--- src/rtl/dmem_arbiter_pkg.sv ---
// Shared types for the data-RAM arbiter: owner state,
// response tag and hold counter width.
package dmem_arbiter_pkg;

  typedef enum logic [1:0] {
    OWN_NONE = 2'd0,
    OWN_CPU  = 2'd1,
    OWN_LD   = 2'd2
  } owner_e;

  typedef enum logic {
    TAG_CPU = 1'b0,
    TAG_LD  = 1'b1
  } tag_e;

  localparam int HOLD_W = 8;

endpackage

--- src/rtl/dmem_arbiter_rr_pick2.sv ---
// Two-way winner select: round-robin with loader lock,
// overridden once the holder has used up its hold budget.
module rr_pick2
  import dmem_arbiter_pkg::*;
(
  input  logic       req0_i,
  input  logic       req1_i,
  input  owner_e     owner_i,
  input  logic       lock_i,
  input  logic       hold_expired_i,
  output logic [1:0] gnt_o
);

  always_comb begin
    gnt_o = 2'b00;
    unique case (1'b1)
      (req0_i & ~req1_i): gnt_o = 2'b01;
      (req1_i & ~req0_i): gnt_o = 2'b10;
      (req0_i & req1_i): begin
        unique case (owner_i)
          OWN_CPU: gnt_o = 2'b10;
          OWN_LD: begin
            if (lock_i & ~hold_expired_i) gnt_o = 2'b10;
            else                          gnt_o = 2'b01;
          end
          default: gnt_o = 2'b01;
        endcase
      end
      default: gnt_o = 2'b00;
    endcase
  end

endmodule

--- src/rtl/dmem_arbiter.sv ---
// Shares the data RAM between the CPU load/store path and
// the loader port; read data returns one cycle after grant.
module dmem_arbiter
  import dmem_arbiter_pkg::*;
#(
  parameter int unsigned MAX_HOLD = 8,
  parameter int unsigned ADDR_W   = 32
) (
  input  logic              clk,
  input  logic              rstn,
  input  logic              i_CpuReq_1,
  input  logic              i_CpuWe_1,
  input  logic [ADDR_W-1:0] i_CpuAddr_32,
  input  logic [31:0]       i_CpuWdata_32,
  output logic              o_CpuGnt_1,
  output logic              o_CpuStall_1,
  output logic              o_CpuRvalid_1,
  output logic [31:0]       o_CpuRdata_32,
  input  logic              i_LdReq_1,
  input  logic              i_LdWe_1,
  input  logic [ADDR_W-1:0] i_LdAddr_32,
  input  logic [31:0]       i_LdWdata_32,
  input  logic              i_LdLock_1,
  output logic              o_LdGnt_1,
  output logic              o_LdRvalid_1,
  output logic [31:0]       o_LdRdata_32,
  output logic [ADDR_W-1:0] o_MemAddr_32,
  output logic [31:0]       o_MemWdata_32,
  output logic              o_MemWe_1,
  input  logic [31:0]       i_MemRdata_32
);

  localparam logic [HOLD_W-1:0] HOLD_MAX = HOLD_W'(MAX_HOLD);

  logic [1:0]        pick;
  logic [1:0]        gnt;
  owner_e            owner_q, owner_d;
  logic [HOLD_W-1:0] hold_q, hold_d;
  logic              hold_expired;
  logic              win_we;
  logic              other_wait;
  logic              rvalid_q, rvalid_d;
  tag_e              tag_q, tag_d;
  logic [31:0]       cpu_rdata_q, cpu_rdata_d;
  logic [31:0]       ld_rdata_q, ld_rdata_d;

  assign hold_expired = (hold_q >= HOLD_MAX);

  rr_pick2 u_pick (
    .req0_i         (i_CpuReq_1),
    .req1_i         (i_LdReq_1),
    .owner_i        (owner_q),
    .lock_i         (i_LdLock_1),
    .hold_expired_i (hold_expired),
    .gnt_o          (pick)
  );

  // Grants must vanish the moment reset asserts, not at the next edge.
  assign gnt          = pick & {2{rstn}};
  assign o_CpuGnt_1   = gnt[0];
  assign o_LdGnt_1    = gnt[1];
  assign o_CpuStall_1 = i_CpuReq_1 & ~gnt[0];
  assign o_MemWe_1    = win_we;

  always_comb begin
    o_MemAddr_32  = '0;
    o_MemWdata_32 = '0;
    win_we        = 1'b0;
    other_wait    = 1'b0;
    owner_d       = owner_q;
    if (gnt[0]) begin
      o_MemAddr_32  = i_CpuAddr_32;
      o_MemWdata_32 = i_CpuWdata_32;
      win_we        = i_CpuWe_1;
      other_wait    = i_LdReq_1;
      owner_d       = OWN_CPU;
    end else if (gnt[1]) begin
      o_MemAddr_32  = i_LdAddr_32;
      o_MemWdata_32 = i_LdWdata_32;
      win_we        = i_LdWe_1;
      other_wait    = i_CpuReq_1;
      owner_d       = OWN_LD;
    end
  end

  always_comb begin
    hold_d = '0;
    if ((|gnt) && (owner_d == owner_q) && other_wait) begin
      if (hold_expired) hold_d = hold_q;
      else              hold_d = hold_q + HOLD_W'(1);
    end
  end

  always_comb begin
    rvalid_d    = (|gnt) & ~win_we;
    tag_d       = tag_q;
    cpu_rdata_d = cpu_rdata_q;
    ld_rdata_d  = ld_rdata_q;
    if (gnt[0] & ~i_CpuWe_1) begin
      tag_d       = TAG_CPU;
      cpu_rdata_d = i_MemRdata_32;
    end else if (gnt[1] & ~i_LdWe_1) begin
      tag_d      = TAG_LD;
      ld_rdata_d = i_MemRdata_32;
    end
  end

  always_ff @(posedge clk or negedge rstn) begin
    if (!rstn) begin
      owner_q     <= OWN_NONE;
      hold_q      <= '0;
      rvalid_q    <= 1'b0;
      tag_q       <= TAG_CPU;
      cpu_rdata_q <= '0;
      ld_rdata_q  <= '0;
    end else begin
      owner_q     <= owner_d;
      hold_q      <= hold_d;
      rvalid_q    <= rvalid_d;
      tag_q       <= tag_d;
      cpu_rdata_q <= cpu_rdata_d;
      ld_rdata_q  <= ld_rdata_d;
    end
  end

  assign o_CpuRvalid_1 = rvalid_q & (tag_q == TAG_CPU);
  assign o_LdRvalid_1  = rvalid_q & (tag_q == TAG_LD);
  assign o_CpuRdata_32 = cpu_rdata_q;
  assign o_LdRdata_32  = ld_rdata_q;

endmodule
--- config.mk ---
export PLATFORM = asap7
export DESIGN_NAME = dmem_arbiter
export DESIGN_NICKNAME = d
export VERILOG_FILES = /design/src/rtl/dmem_arbiter_pkg.sv /design/src/rtl/dmem_arbiter_rr_pick2.sv /design/src/rtl/dmem_arbiter.sv
export SDC_FILE = /design/constraint.sdc
export NUM_CORES = 1
export LEC_CHECK = 0
export ABC_AREA = 1
export BUFFER_PORTS_ARGS = -buffer_cell BUFx2_ASAP7_75t_R
export CAP_MARGIN = 30
export CORE_MARGIN = 1
export CORE_UTILIZATION = 50
export CORNER = TC
export CTS_CLUSTER_DIAMETER = 50
export DETAILED_ROUTE_END_ITERATION = 8
export GPL_TIMING_DRIVEN = 0
export PLACE_DENSITY = 0.91
export SYNTH_ARGS = -nofsm -noshare
export SYNTH_HDL_FRONTEND = slang
export SYNTH_SLANG_ARGS = --single-unit
--- constraint.sdc ---
# times in ps, capacitances in fF
create_clock -name clk -period 660 [get_ports clk]
set_input_delay 99 -clock clk [delete_from_list [all_inputs] [get_ports clk]]
set_output_delay 99 -clock clk [all_outputs]
set_load 1 [all_outputs]
--- asap7_excerpts/config.mk ---
# Excerpt of asap7/config.mk
# The design's config.mk overrides what is set with ?=.
export DONT_USE_CELLS          = *x1p*_ASAP7* *xp*_ASAP7*
export DONT_USE_CELLS          += SDF* ICG*
export IO_PLACER_H             ?= M4
export IO_PLACER_V             ?= M5
export MIN_ROUTING_LAYER       ?= M2
export MIN_CLK_ROUTING_LAYER   ?= M4
export MAX_ROUTING_LAYER       ?= M7
--- asap7_excerpts/tech.lef ---
# Excerpt of asap7/lef/asap7_tech_1x_201209.lef
LAYER M1
  TYPE ROUTING ;
  DIRECTION VERTICAL ;
  PITCH 0.036 ;
  WIDTH 0.018 ;
END M1
LAYER M2
  TYPE ROUTING ;
  DIRECTION HORIZONTAL ;
  WIDTH 0.018 ;
  PITCH 0.045 0.036 ;
END M2
LAYER M3
  TYPE ROUTING ;
  DIRECTION VERTICAL ;
  PITCH 0.036 ;
  WIDTH 0.018 ;
END M3
LAYER M4
  TYPE ROUTING ;
  DIRECTION HORIZONTAL ;
  PITCH 0.048 ;
  WIDTH 0.024 ;
END M4
LAYER M5
  TYPE ROUTING ;
  DIRECTION VERTICAL ;
  PITCH 0.048 ;
  WIDTH 0.024 ;
END M5
LAYER M6
  TYPE ROUTING ;
  DIRECTION HORIZONTAL ;
  PITCH 0.064 ;
  WIDTH 0.032 ;
END M6
LAYER M7
  TYPE ROUTING ;
  DIRECTION VERTICAL ;
  PITCH 0.064 ;
  WIDTH 0.032 ;
  TYPE ROUTING ;
  DIRECTION VERTICAL ;
END M7
# Excerpt of asap7/lef/asap7sc7p5t_28_R_1x_220121a.lef
SITE asap7sc7p5t
  CLASS CORE ;
  SIZE 0.054 BY 0.270 ;
END asap7sc7p5t
--- asap7_excerpts/setRC.tcl ---
# Excerpt of asap7/setRC.tcl
# Resistance in kohm and capacitance in fF, per um of wire. Final timing uses extracted values instead.
set_layer_rc -layer M2 -resistance 4.62311E-02 -capacitance 1.84542E-01
set_layer_rc -layer M3 -resistance 3.63251E-02 -capacitance 1.53955E-01
set_layer_rc -layer M4 -resistance 2.03083E-02 -capacitance 1.89434E-01
set_layer_rc -layer M5 -resistance 1.93005E-02 -capacitance 1.71593E-01
set_layer_rc -layer M6 -resistance 1.18619E-02 -capacitance 1.76146E-01
set_layer_rc -layer M7 -resistance 1.25311E-02 -capacitance 1.47030E-01
set_wire_rc -signal -resistance 3.23151E-02 -capacitance 1.73323E-01
set_wire_rc -clock -resistance 5.13971E-02 -capacitance 1.44549E-01
--- asap7_excerpts/cells.lib ---
/* Excerpt of the cell library that the flow read, with its values unchanged. It holds, for a
   selection of cell families, the type with the most total area after synthesis of the first run.
   It also covers part of the worst setup path after layout of the first run. Some of that path's
   arcs have their delay table, with only the index points near the path's slews and loads. Where
   several tables fit an arc's edges, the slowest sets its delay; tables that set no delay on this
   path are left out. All files have the units and conditions of the first. Everything else is left
   out. */
/* asap7/lib/NLDM/asap7sc7p5t_INVBUF_RVT_TT_nldm_220122.lib.gz */
library (asap7sc7p5t_INVBUF_RVT_TT_nldm_211120) {
  delay_model : table_lookup;
  capacitive_load_unit (1,ff);
  leakage_power_unit : "1pW";
  time_unit : "1ps";
  voltage_unit : "1V";
  nom_temperature : 25;
  nom_voltage : 0.7;
  operating_conditions (PVT_0P7V_25C) {
    process : 1;
    temperature : 25;
    voltage : 0.7;
  }
  lu_table_template (delay_template_7x7_x1) {
    variable_1 : input_net_transition;
    variable_2 : total_output_net_capacitance;
  }
  cell (BUFx2_ASAP7_75t_R) {
    area : 0.0729;
    pin (Y) {
      direction : output;
      function : "A";
      timing () {
        related_pin : "A";
        timing_sense : positive_unate;
        timing_type : combinational;
        cell_fall (delay_template_7x7_x1) {
          index_1 ("20, 40");
          index_2 ("1.44, 2.88");
          values ( \
            "23.8343, 26.8191", \
            "30.2713, 33.4216" \
          );
        }
      }
    }
    pin (A) {
      direction : input;
      capacitance : 0.534279;
    }
  }
  cell (BUFx4f_ASAP7_75t_R) {
    area : 0.11664;
    pin (Y) {
      direction : output;
      function : "A";
      timing () {
        related_pin : "A";
        timing_sense : positive_unate;
        timing_type : combinational;
        cell_rise (delay_template_7x7_x1) {
          index_1 ("10, 20, 40, 80, 160");
          index_2 ("2.88, 5.76, 11.52");
          values ( \
            "18.1406, 21.4667, 27.5154", \
            "21.4466, 24.7324, 30.7449", \
            "26.5543, 29.9432, 36.0322", \
            "33.5694, 37.0291, 43.1207", \
            "42.7992, 46.5613, 52.7835" \
          );
        }
      }
    }
    pin (A) {
      direction : input;
      capacitance : 1.00419;
    }
  }
  cell (INVx1_ASAP7_75t_R) {
    area : 0.04374;
    pin (Y) {
      direction : output;
      function : "!A";
      timing () {
        related_pin : "A";
        timing_sense : negative_unate;
        timing_type : combinational;
        cell_fall (delay_template_7x7_x1) {
          index_1 ("20, 40");
          index_2 ("1.44, 2.88");
          values ( \
            "13.3743, 18.4017", \
            "17.8226, 24.5832" \
          );
        }
      }
    }
    pin (A) {
      direction : input;
      capacitance : 0.619928;
    }
  }
}
/* asap7/lib/NLDM/asap7sc7p5t_OA_RVT_TT_nldm_211120.lib.gz */
library (asap7sc7p5t_OA_RVT_TT_nldm_211120) {
  lu_table_template (delay_template_7x7_x1) {
    variable_1 : input_net_transition;
    variable_2 : total_output_net_capacitance;
  }
  cell (OAI21x1_ASAP7_75t_R) {
    area : 0.11664;
    pin (Y) {
      direction : output;
      function : "(!A1 * !A2) + (!B)";
      timing () {
        related_pin : "B";
        timing_sense : negative_unate;
        timing_type : combinational;
        when : "(!A1 * A2)";
        cell_fall (delay_template_7x7_x1) {
          index_1 ("10, 20, 40");
          index_2 ("0.72, 1.44, 2.88");
          values ( \
            "9.81541, 11.8825, 16.1018", \
            "12.418, 15.0063, 19.373", \
            "15.9785, 19.4435, 25.0625" \
          );
        }
      }
    }
    pin (A1) {
      direction : input;
      capacitance : 1.1124;
    }
    pin (A2) {
      direction : input;
      capacitance : 0.952497;
    }
    pin (B) {
      direction : input;
      capacitance : 1.25069;
    }
  }
  cell (OAI22x1_ASAP7_75t_R) {
    area : 0.1458;
    leakage_power () {
      value : 175.944;
    }
    pin (Y) {
      direction : output;
      function : "(!A1 * !A2) + (!B1 * !B2)";
    }
    pin (A1) {
      direction : input;
      capacitance : 1.07027;
    }
    pin (A2) {
      direction : input;
      capacitance : 1.2082;
    }
    pin (B1) {
      direction : input;
      capacitance : 0.978748;
    }
    pin (B2) {
      direction : input;
      capacitance : 1.12179;
    }
  }
}
/* asap7/lib/NLDM/asap7sc7p5t_SEQ_RVT_TT_nldm_220123.lib */
library (asap7sc7p5t_SEQ_RVT_TT_nldm_220123) {
  lu_table_template (delay_template_7x7) {
    variable_1 : input_net_transition;
    variable_2 : total_output_net_capacitance;
  }
  cell (DFFASRHQNx1_ASAP7_75t_R) {
    area : 0.37908;
    leakage_power () {
      value : 288.555;
    }
    pin (QN) {
      direction : output;
      function : "IQN";
      timing () {
        related_pin : "CLK";
        timing_sense : non_unate;
        timing_type : rising_edge;
        cell_rise (delay_template_7x7) {
          index_1 ("10, 20, 40");
          index_2 ("1.44, 2.88");
          values ( \
            "58.1956, 66.7304", \
            "61.5683, 70.0939", \
            "67.1315, 75.668" \
          );
        }
      }
    }
    pin (CLK) {
      direction : input;
      capacitance : 0.462899;
    }
    pin (D) {
      direction : input;
      capacitance : 0.561679;
    }
    pin (RESETN) {
      direction : input;
      capacitance : 0.73979;
    }
    pin (SETN) {
      direction : input;
      capacitance : 1.07945;
    }
    ff (IQN,IQNN) {
      clear : "!SETN";
      clocked_on : "CLK";
      next_state : "!D";
      preset : "!RESETN";
    }
  }
}
/* asap7/lib/NLDM/asap7sc7p5t_SIMPLE_RVT_TT_nldm_211120.lib.gz */
library (asap7sc7p5t_SIMPLE_RVT_TT_nldm_211120) {
  lu_table_template (delay_template_7x7_x1) {
    variable_1 : input_net_transition;
    variable_2 : total_output_net_capacitance;
  }
  cell (NAND2x1_ASAP7_75t_R) {
    area : 0.08748;
    pin (Y) {
      direction : output;
      function : "(!A) + (!B)";
      timing () {
        related_pin : "B";
        timing_sense : negative_unate;
        timing_type : combinational;
        cell_rise (delay_template_7x7_x1) {
          index_1 ("10, 20, 40, 80");
          index_2 ("0.72, 1.44, 2.88");
          values ( \
            "10.162, 13.1686, 19.0423", \
            "13.3084, 16.7799, 22.6515", \
            "17.7759, 22.5123, 29.8862", \
            "24.1527, 30.6965, 40.686" \
          );
        }
      }
    }
    pin (A) {
      direction : input;
      capacitance : 0.990183;
    }
    pin (B) {
      direction : input;
      capacitance : 0.990331;
    }
  }
  cell (NAND3x1_ASAP7_75t_R) {
    area : 0.16038;
    leakage_power () {
      value : 116.986;
    }
    pin (Y) {
      direction : output;
      function : "(!A) + (!B) + (!C)";
    }
    pin (A) {
      direction : input;
      capacitance : 1.29358;
    }
    pin (B) {
      direction : input;
      capacitance : 1.26033;
    }
    pin (C) {
      direction : input;
      capacitance : 1.208;
    }
  }
}
# The excerpt's cells in the synthesized netlist of the first run
synth_cell_usage:
  columns: ["lib_cell", "count", "area_um2"]
  rows:
  - ["DFFASRHQNx1", 72, 27.294]
  - ["NAND3x1", 64, 10.264]
  - ["OAI22x1", 65, 9.477]
  - ["INVx1", 202, 8.835]
  - ["OAI21x1", 69, 8.048]
  - ["NAND2x1", 70, 6.124]
  - ["BUFx2", 26, 1.895]
  - ["BUFx4f", 9, 1.050]
  - ["types not in the excerpt (11)", 29, 2.741]
  - ["all cells", 606, 75.729]

# Slew, load and delay along the final worst setup path of the first run
# With extracted wires. A load is pins plus wire; the timer also models wire resistance, so a delay can differ from the table's value at that load.
layout_path_start:
  path_kind: "register to output"
  launch_clock_arrival_ps: 61.6
layout_arcs:
  columns: ["lib_cell", "arc", "edges", "wire_delay_in_ps", "input_transition_ps", "fanout", "load_fF", "cell_delay_ps", "t_out_ps"]
  rows:
  - ["DFFASRHQNx1", "CLK to QN", "rise to rise", 0.0, 21.1, 3, 2.88, 70.2, 131.8]
  - ["INVx1", "A to Y", "rise to fall", 0.3, 39.7, 3, 2.78, 24.0, 156.1]
  - ["NAND2x1", "B to Y", "fall to rise", 0.2, 27.7, 1, 1.37, 18.5, 174.8]
  - ["OAI21x1", "B to Y", "rise to fall", 0.1, 24.9, 2, 2.11, 18.2, 193.1]
  - ["OAI21x1", "A2 to Y", "fall to rise", 0.2, 21.5, 8, 7.42, 40.4, 233.7]
  - ["BUFx4f", "A to Y", "rise to rise", 1.4, 73.4, 10, 11.36, 41.0, 276.1]
  - ["BUFx4f", "A to Y", "rise to rise", 1.9, 32.1, 10, 11.25, 33.1, 311.1]
  - ["OAI22x1", "B1 to Y", "rise to fall", 1.5, 30.6, 1, 1.07, 15.9, 328.5]
  - ["BUFx2", "A to Y", "fall to fall", 0.2, 24.4, 1, 1.42, 25.1, 353.8]
layout_capture:
  t_arrival_ps: 354.0
  required_ps: 561.0
  setup_slack_ps: 207.0

==> results of run 1 <==
-- path summary, 6_finish.rpt --
path,from,end,slack (ps)
worst min register to register,tag_q,tag_q,64
min in group clk,i_MemRdata_32[10],o_CpuRdata_32[10],61
worst min-delay path,rstn,o_LdRdata_32[26],46
max in group asynchronous,rstn,tag_q,507
worst max-delay path,owner_q[0],o_MemWdata_32[19],207
worst max register to register,owner_q[0],o_LdRdata_32[27],380
-- critical path, cell delays in order, from the launching register on --
cell         delay [ps]
DFFASRHQNx1          70
INVx1                24
NAND2x1              19
OAI21x1              18
OAI21x1              40
BUFx4f               41
BUFx4f               33
OAI22x1              16
BUFx2                25
-- layer usage --
layer,wire (um),vias to the layer above
M1,-,2540
M2,691,3379
M3,968,538
M4,300,155
M5,130,0
M6,0,0
M7,0,-
-- metrics by stage --
stage / hold slack [ps] / cell area, sq um / instances / util [%]
detailed placement: 63.82 / 103.8 / 1067 / 69.71
CTS: 45.34 / 105.4 / 1082 / 70.79
finish: 45.65 / 105.4 / 1082 / 70.79
global route: 43.59 / 105.4 / 1082 / 70.79
floorplan: 60.53 / 78.83 / 677 / -
global placement: 63.51 / 103.2 / 1065 / 69.28
-- cell families after synthesis --
family | synth area share [%]
compound gates | 24.16
xor+xnor | 0.2118
buf+inv | 16.48
flops | 36.04
other cells | 0.05776
simple gates | 23.05
-- cell usage after synthesis --
master,count,share of area [%]
AND3x1,1,0.12
NAND2x1,70,8.1
NAND3x1,64,14
INVx1,202,12
AND4x1,1,0.13
TIEHIx1,1,0.058
XOR2x2,1,0.21
OAI21x1,69,11
BUFx3,8,0.92
BUFx2,26,2.5
AO21x1,1,0.12
OAI22x1,65,13
AOI21x1,5,0.77
OA21x2,1,0.13
NOR2x1,6,0.69
AND2x2,3,0.35
OR3x1,1,0.12
DFFASRHQNx1,72,36
BUFx4f,9,1.4
-- layout make-up --
type / instances / area, sq um
fillers: 783 / 43.51
multi-input cells: 288 / 35.91
flip-flops and latches: 72 / 27.29
repair buffers: 300 / 22.37
inverters: 202 / 8.835
plain buffers: 43 / 3.645
tie cells: 72 / 3.149
well taps: 90 / 2.624
clock buffers: 13 / 1.443
clock inverters: 2 / 0.1604
-- power breakdown --
group | total, mW | leakage [nW] | internal, mW | switching [mW]
clock | 0.0845 | 1.94 | 0.0401 | 0.0444
sequential | 0.160 | 12.0 | 0.150 | 0.0105
combinational | 0.220 | 56.9 | 0.0938 | 0.126
total | 0.465 | 70.8 | 0.284 | 0.181
-- sequential cells by signal (all words and copies together) (netlist names) --
name,cells
hold_q,4
o_CpuRdata_32,32
o_LdRdata_32,32
owner_q,2
rvalid_q,1
tag_q,1
==> impl_metrics.ini, run 1 <==
[clock_network]
hold_buffers = 0
cts_sinks = 72
clk_latency_ps = 62
cts_buffer_depth = 2
cts_root_buffer = BUFx4
path_clk_slew_ps = 23
cts.htree.levels = 3
cts_setup_buffers = 0
post_cts_resize_count = 0
cts_tree = done
numCtsBuffers = 9

[global_route]
busiest_layer = M2
grt.overflow.total = 0
grt_use_total_pct = 12.45
use_m2_pct = 26.40
grt_pass1_vias = 6343
grtUsagem3_pct = 24.29
grt_max_degree = 30
grt_pass1_wl_mm = 3.251
use_m4_pct = 5.774

[routing]
route.detailed.drc = 0
dr.pass1.iters = 4
drt_iter0_markers = 105
avgViaCountPerCell = 6.111
num_vias = 6612
ant_nets = 0
avgRoutedWirePerCell_um = 1.933
finalWirelength_mm = 2.091

[floorplanning]
die_h_um = 14.31
coreArea_sq_um = 148.9
die_area_sq_um = 204.7
die_x_um = 14.31
start_util_pct = 50.85
pin_count = 301
rows = 45

[sta]
fmax_mhz = 2207
final.min_clock_period_ps = 453.0
worst_clock_skew_ps = 3.129
worst_pin_slew_ps = 99.23
slew_viol_final = 0
rsz0062_at_grt = no
final-hold-violation-count = 0
min_period_over_period_pct = 68.64
layout_setup_ws_ps = 207.0
relSlewSlack_pct = 68.99
tns_ps = 0
setup_viol = 0

[layout]
n_antenna_cell = 0
nets = 1155
final_common_cell = BUFx2
final_layout_size_suffix_gt1_share_pct = 36.59
final_cell_mix = BUFx2 (326), INVx1 (202), DFFASRHQNx1 (72), TIEHIx1 (72), NAND2x1 (70)
areaGrowthSynthToFinish_pct = 39.22

[pwr]
p_leak_nw = 70.84
vdd_drop_max_mv = 1.208
finalPower_mw = 0.4650
power_density_mw_per_mm2 = 4410

[synth]
yosys_warnings = 1
ys_seq_elements = 72
postSynthAreaPerCell_sq_um = 0.1250
synth_cell_types = 19
syn_area_sq_um = 75.73
syn_inst = 606
synth.yosys.seq_area_share_pct = 36.04

[critical_path]
arrival_ps = 354
endpoint_kind = primary output
crit_fanout = 10
required_ps = 561
r2r_cells = 7
start_kind = flop
worstSetupPathType = flop to primary output

[status]
outcome = complete, no violations

[placed_design]
io_buffers = 298
dp_worst_setup_slack_ps = 213.0
place_congestion = 0.6248
dp_hpwl_mm = 1.753

[hold_path]
hold_path.class = input pin to asynchronous set/reset pin

[job]
cap_violations = 0
Note: power is estimated with default switching activity, not from simulation.
==> inputs of run 2 (changes only) <==
--- a/config.mk
+++ b/config.mk
@@ -9,12 +9,12 @@
 export BUFFER_PORTS_ARGS = -buffer_cell BUFx2_ASAP7_75t_R
 export CAP_MARGIN = 30
 export CORE_MARGIN = 1
-export CORE_UTILIZATION = 50
+export CORE_UTILIZATION = 43
 export CORNER = TC
 export CTS_CLUSTER_DIAMETER = 50
 export DETAILED_ROUTE_END_ITERATION = 8
 export GPL_TIMING_DRIVEN = 0
-export PLACE_DENSITY = 0.91
+export PLACE_DENSITY = 0.83
 export SYNTH_ARGS = -nofsm -noshare
 export SYNTH_HDL_FRONTEND = slang
 export SYNTH_SLANG_ARGS = --single-unit
==> constraint.sdc (replaced) <==
# times in ps, capacitances in fF
create_clock -name clk -period 370 [get_ports clk]
set_input_delay 55.5 -clock clk [delete_from_list [all_inputs] [get_ports clk]]
set_output_delay 55.5 -clock clk [all_outputs]
set_load 1 [all_outputs]
==> impl_metrics.ini, run 2 (synthesized netlist as in run 1, its figures left out) <==
[status]
outcome = complete, no violations

[layout]
fin_util_pct = 63.05
final_common_cell = BUFx2
nets = 1165
n_antenna_cell = 0
regArea_sq_um = 27.29
multiInputGateArea_sq_um = 35.91
fill_cells = 910
final_cell_mix = BUFx2 (306), INVx1 (201), DFFASRHQNx1 (72), TIEHIx1 (72), NAND2x1 (70)
fin_cells = 1099
final_layout_size_suffix_gt1_share_pct = 37.39
areaGrowthSynthToFinish_pct = 42.76

[floorplanning]
die_x_um = 15.27
die_h_um = 15.27
start_util_pct = 44.17
rows = 48
coreArea_sq_um = 171.5
die_area_sq_um = 233.2
pin_count = 301

[placed_design]
dp_worst_setup_slack_ps = 10.87
io_buffers = 298
dp_hpwl_mm = 1.775
place_congestion = 0.5539
dp_cells = 1073

[pwr]
pwr-share-seq_pct = 33.6
p_clk_share_pct = 18.3
power_switching_mw = 0.3376
finalPower_mw = 0.8504
p_int_mw = 0.5127
combPwrFrac_pct = 48.1
power_switching_share_pct = 39.70
power_density_mw_per_mm2 = 7866
p_leak_nw = 75.89
vdd_drop_max_mv = 2.255

[clock_network]
cts.htree.levels = 3
cts_root_buffer = BUFx4
clk_latency_ps = 64
numCtsBuffers = 9
cts_tree = done
cts_sinks = 72
cts_buffer_depth = 2
path_clk_slew_ps = 25

[critical_path]
cp.depth = 8
crit_top_cell = BUFx6f
r2r_slack_ps = 60
crit_fanout = 10
worstSetupPathType = flop to primary output
cpMaxStageDelayCell = DFFASRHQNx1
r2r_end = o_CpuRdata_32[9]
path_cells = BUFx3 > NOR2x1 > AOI21x1 > OAI21x1 > BUFx6f > BUFx6f > OAI22x1 > BUFx2
required_ps = 315
r2r_start = owner_q[1]
r2r_cells = 10
arrival_ps = 311
cpPeakStageDelay_ps = 74
start_kind = flop
cp_num_buf_inv = 4
path_delay_family = buffers and inverters
endpoint_kind = primary output

[global_route]
grtUsagem3_pct = 21.23
busiest_layer = M2
use_m2_pct = 22.70
grt_pass1_vias = 6315
use_m4_pct = 5.084
grt_max_degree = 30
grt_use_total_pct = 10.94
grt_pass1_wl_mm = 3.195
grt.overflow.total = 0

[routing]
route.detailed.drc = 0
dr.pass1.iters = 3
drt_iter0_markers = 131
finalWirelength_mm = 2.153
avgViaCountPerCell = 6.005
ant_nets = 0
num_vias = 6600
avgRoutedWirePerCell_um = 1.959

[hold_path]
hold_path.class = input pin to asynchronous set/reset pin

[sta]
slew_viol_final = 0
worst_clock_skew_ps = 4.076
worst_pin_slew_ps = 95.00
fmax_mhz = 2727
final.min_clock_period_ps = 366.8
setup_viol = 0
relSlewSlack_pct = 70.31
rsz0062_at_grt = yes
layout_setup_ws_ps = 3.240
final-hold-violation-count = 0
fin_hold_ws_ps = 13.89
min_period_over_period_pct = 99.12

[job]
cap_violations = 0
-- run 2: changes by cell type in the layout (fill, tap and decap cells not counted) --
cell | previous run | this run
BUFx3 | 8 | 29
BUFx8 | 1 | 0
INVx2 | 0 | 1
BUFx12f | 0 | 4
BUFx6f | 0 | 9
INVx3 | 1 | 2
INVx1 | 202 | 201
BUFx4f | 9 | 4
BUFx2 | 326 | 306
INVx6 | 0 | 1
CKINVDCx5p33 | 0 | 1
-- run 2: timing repair --
| item | 4_1_cts | 5_1_grt |
|---|---|---|
| setup buffers | 6 | 5 |
| setup endpoints to repair | 67 | 67 |
| hold buffers | 1 | 0 |
| cloned | 0 | 1 |
| pin swaps | 1 | 1 |
| endpoints found under the hold margin | 9 | 0 |
| resized for setup | 32 | 14 |
-- run 2: final cells by class --
class                           instances  area share (%)
Tie cell                               72           2.913
Clock buffer                           11           1.106
Buffer                                 40           4.167
Tap cell                               96           2.589
Sequential cell                        72           25.25
Clock inverter                          5          0.6204
Inverter                              202           8.186
Multi-Input combinational cell        288           33.22
Timing Repair Buffer                  313           21.96
-- run 2: power by group through the flow --
stage | sequential (mW) | combinational, mW | clock, mW
floorplan | 0.290 | 0.242 | 0
global placement | 0.291 | 0.389 | 0
detailed placement | 0.293 | 0.394 | 0
CTS | 0.286 | 0.406 | 0.158
global route | 0.288 | 0.432 | 0.165
finish | 0.286 | 0.409 | 0.156
-- run 2: worst register-to-register path: cells and delay by family, from the launching register on --
kind	cells	stage delay, ps
AND/OR/NAND/NOR	2	30
buffers and inverters	5	129
AO/OA/AOI/OAI	3	61
flip-flops	1	74
-- run 2: per-stage QoR --
step	TNS [ps]	area, sq um
finish	0	108.1
global route	-589.1	108.1
CTS	-6.272	107.3
detailed placement	0	104.0
global placement	-8515	103.4
floorplan	0	78.83
-- run 2: how the worst max path moves through the flow --
stage / start / to / slack [ps]
CTS: owner_q[1] / o_MemWdata_32[13] / -1
finish: owner_q[1] / o_MemWdata_32[16] / 3
global placement: rstn / o_MemWdata_32[13] / -99
detailed placement: rstn / o_MemWdata_32[4] / 11
floorplan: owner_q[0] / o_MemWdata_32[11] / 85
global route: owner_q[1] / o_MemWdata_32[25] / -13
-- run 2: per-layer routing --
| metal | wire length, um | vias to the layer above | part of all wire [%] |
|---|---|---|---|
| M7 | 0 | - | 0 |
| M6 | 0 | 0 | 0 |
| M5 | 181 | 2 | 8.4 |
| M4 | 346 | 159 | 16 |
| M1 | - | 2561 | - |
| M2 | 678 | 3376 | 31 |
| M3 | 947 | 502 | 44 |
==> inputs of run 3 (changes only) <==
--- a/config.mk
+++ b/config.mk
@@ -8,13 +8,15 @@
 export ABC_AREA = 1
 export BUFFER_PORTS_ARGS = -buffer_cell BUFx2_ASAP7_75t_R
 export CAP_MARGIN = 30
+export CORE_ASPECT_RATIO = 0.5
 export CORE_MARGIN = 1
-export CORE_UTILIZATION = 43
+export CORE_UTILIZATION = 50
 export CORNER = TC
 export CTS_CLUSTER_DIAMETER = 50
+export CTS_CLUSTER_SIZE = 10
 export DETAILED_ROUTE_END_ITERATION = 8
 export GPL_TIMING_DRIVEN = 0
-export PLACE_DENSITY = 0.83
+export PLACE_DENSITY = 0.91
 export SYNTH_ARGS = -nofsm -noshare
 export SYNTH_HDL_FRONTEND = slang
 export SYNTH_SLANG_ARGS = --single-unit
==> constraint.sdc (replaced) <==
# times in ps, capacitances in fF
create_clock -name clk -period 430 [get_ports clk]
set_input_delay 64.5 -clock clk [delete_from_list [all_inputs] [get_ports clk]]
set_output_delay 64.5 -clock clk [all_outputs]
set_load 1 [all_outputs]
==> impl_metrics.ini, run 3 (synthesized netlist as in run 1, its figures left out) <==
[floorplanning]
rows = 31
die_area_sq_um = 207.7
start_util_pct = 52.20
coreArea_sq_um = 145.1
die_x_um = 19.40
pin_count = 301
die_h_um = 10.70

[critical_path]
start_kind = flop
arrival_ps = 342
r2r_end = o_LdRdata_32[28]
crit_end = o_MemWdata_32[25]
r2r_slack_ps = 139
required_ps = 366
endpoint_kind = primary output
critPathLaunch = owner_q[0]
worstSetupPathType = flop to primary output
r2r_cells = 8
r2r_start = owner_q[0]
crit_fanout = 10

[pwr]
p_int_mw = 0.4669
power_switching_mw = 0.2784
power_switching_share_pct = 37.35
pwr-share-seq_pct = 33.1
p_leak_nw = 72.17
power_density_mw_per_mm2 = 7073
combPwrFrac_pct = 45.8
p_clk_share_pct = 21.1
vdd_drop_max_mv = 2.454

[layout]
fin_util_pct = 72.64
final_layout_size_suffix_gt1_share_pct = 36.78
final_common_cell = BUFx2
areaGrowthSynthToFinish_pct = 39.16
fin_cells = 1057
fill_cells = 741
n_antenna_cell = 0
finalInstanceArea_sq_um = 105.4
nets = 1157
final_cell_mix = BUFx2 (324), INVx1 (202), DFFASRHQNx1 (72), TIEHIx1 (72), NAND2x1 (70)

[global_route]
grt_pass1_vias = 6677
grt_pass1_wl_mm = 3.340
grt_use_total_pct = 12.79
grt_max_degree = 29
grt.overflow.total = 0

[routing]
avgRoutedWirePerCell_um = 2.068
dr.pass1.iters = 4
route.detailed.drc = 0
ant_nets = 0
avgViaCountPerCell = 6.523
num_vias = 6895
finalWirelength_mm = 2.186
drt_iter0_markers = 135

[placed_design]
io_buffers = 298
placed_area_sq_um = 103.0
dp_worst_setup_slack_ps = 8.174
dp_cells = 1039
place_congestion = 0.5883
dp_hpwl_mm = 1.824

[sta]
fmax_mhz = 2460
worst_pin_slew_ps = 80.98
relSlewSlack_pct = 74.69
final-hold-violation-count = 0
setup_viol = 0
layout_setup_ws_ps = 23.51
rsz0062_at_grt = no
min_period_over_period_pct = 94.53
slew_viol_final = 0
final.min_clock_period_ps = 406.5
worst_clock_skew_ps = 3.353

[hold_path]
hold_path.class = input pin to asynchronous set/reset pin

[clock_network]
hold_buffers = 0
cts_buffer_depth = 2
numCtsBuffers = 9
cts_root_buffer = BUFx4
cts.htree.levels = 3
clk_latency_ps = 62
path_clk_slew_ps = 23
cts_tree = done
cts_sinks = 72

[job]
cap_violations = 0

[status]
outcome = complete, no violations
run 3: changes by cell type in the layout (fill, tap and decap cells not counted):
cell / delta
BUFx10: +2
BUFx12f: -4
BUFx2: +18
BUFx3: -19
BUFx4f: +5
BUFx6f: -8
BUFx8: +3
CKINVDCx5p33: -1
INVx1: +1
INVx2: -1
INVx3: -2
INVx4: -1
INVx6: -1
run 3: through the flow:
step / hold slack, ps / setup TNS (ps) / power (mW)
final: 3.851 / 0 / 0.7454
after global routing: 2.645 / 0 / 0.7732
after CTS: 15.33 / 0 / 0.7473
after detailed placement: 64.93 / 0 / 0.5920
after global placement: 63.37 / -3304 / 0.5840
after floorplan: 43.34 / 0 / 0.4573
run 3: worst min-delay path by stage:
| stage | slack, ps | start | to |
|---|---|---|---|
| after floorplan | 43 | rstn | hold_q[0] |
| after global placement | 63 | tag_q | tag_q |
| after detailed placement | 65 | tag_q | tag_q |
| after CTS | 15 | rstn | o_CpuRdata_32[15] |
| after global routing | 3 | rstn | o_LdRdata_32[14] |
| final | 4 | rstn | o_LdRdata_32[14] |
run 3: final cells by class:
type / count / area, sq um / share of cell area [%]
sequential: 72 / 27.29 / 25.90
timing repair buffer: 302 / 22.61 / 21.46
tie: 72 / 3.149 / 2.988
inverter: 202 / 8.835 / 8.384
tap: 62 / 1.808 / 1.716
multi-input combinational: 288 / 35.91 / 34.08
buffer: 43 / 3.645 / 3.459
clock buffer: 16 / 2.129 / 2.020
run 3: per-layer routing:
metal / wire [um] / vias up / GRT usage [%]
M6: 0 / 0 / 0
M5: 190 / 0 / 5.495
M7: 0 / - / 0
M2: 658 / 3527 / 24.74
M1: - / 2545 / -
M3: 1039 / 622 / 26.79
M4: 298 / 201 / 5.597
run 3: power groups by stage:
| stage | registers (mW) | clock network, mW | logic, mW |
|---|---|---|---|
| finish | 0.247 | 0.157 | 0.342 |
| global route | 0.249 | 0.165 | 0.360 |
| detailed placement | 0.251 | 0 | 0.341 |
| global placement | 0.250 | 0 | 0.334 |
| CTS | 0.247 | 0.158 | 0.342 |
| floorplan | 0.249 | 0 | 0.208 |
run 3: worst max-delay path: stages, from the launching register on:
cell and delay, ps:
DFFASRHQNx1 70, INVx1 25, NAND2x1 19, OAI21x1 19
OAI21x1 31, BUFx4f 36, BUFx4f 32, OAI22x1 16
BUFx2 26
run 3: repair_timing:
action                     4_1_cts  5_1_grt
setup buffers                    0        2
resized for setup                0        1
setup endpoints to repair        0       30
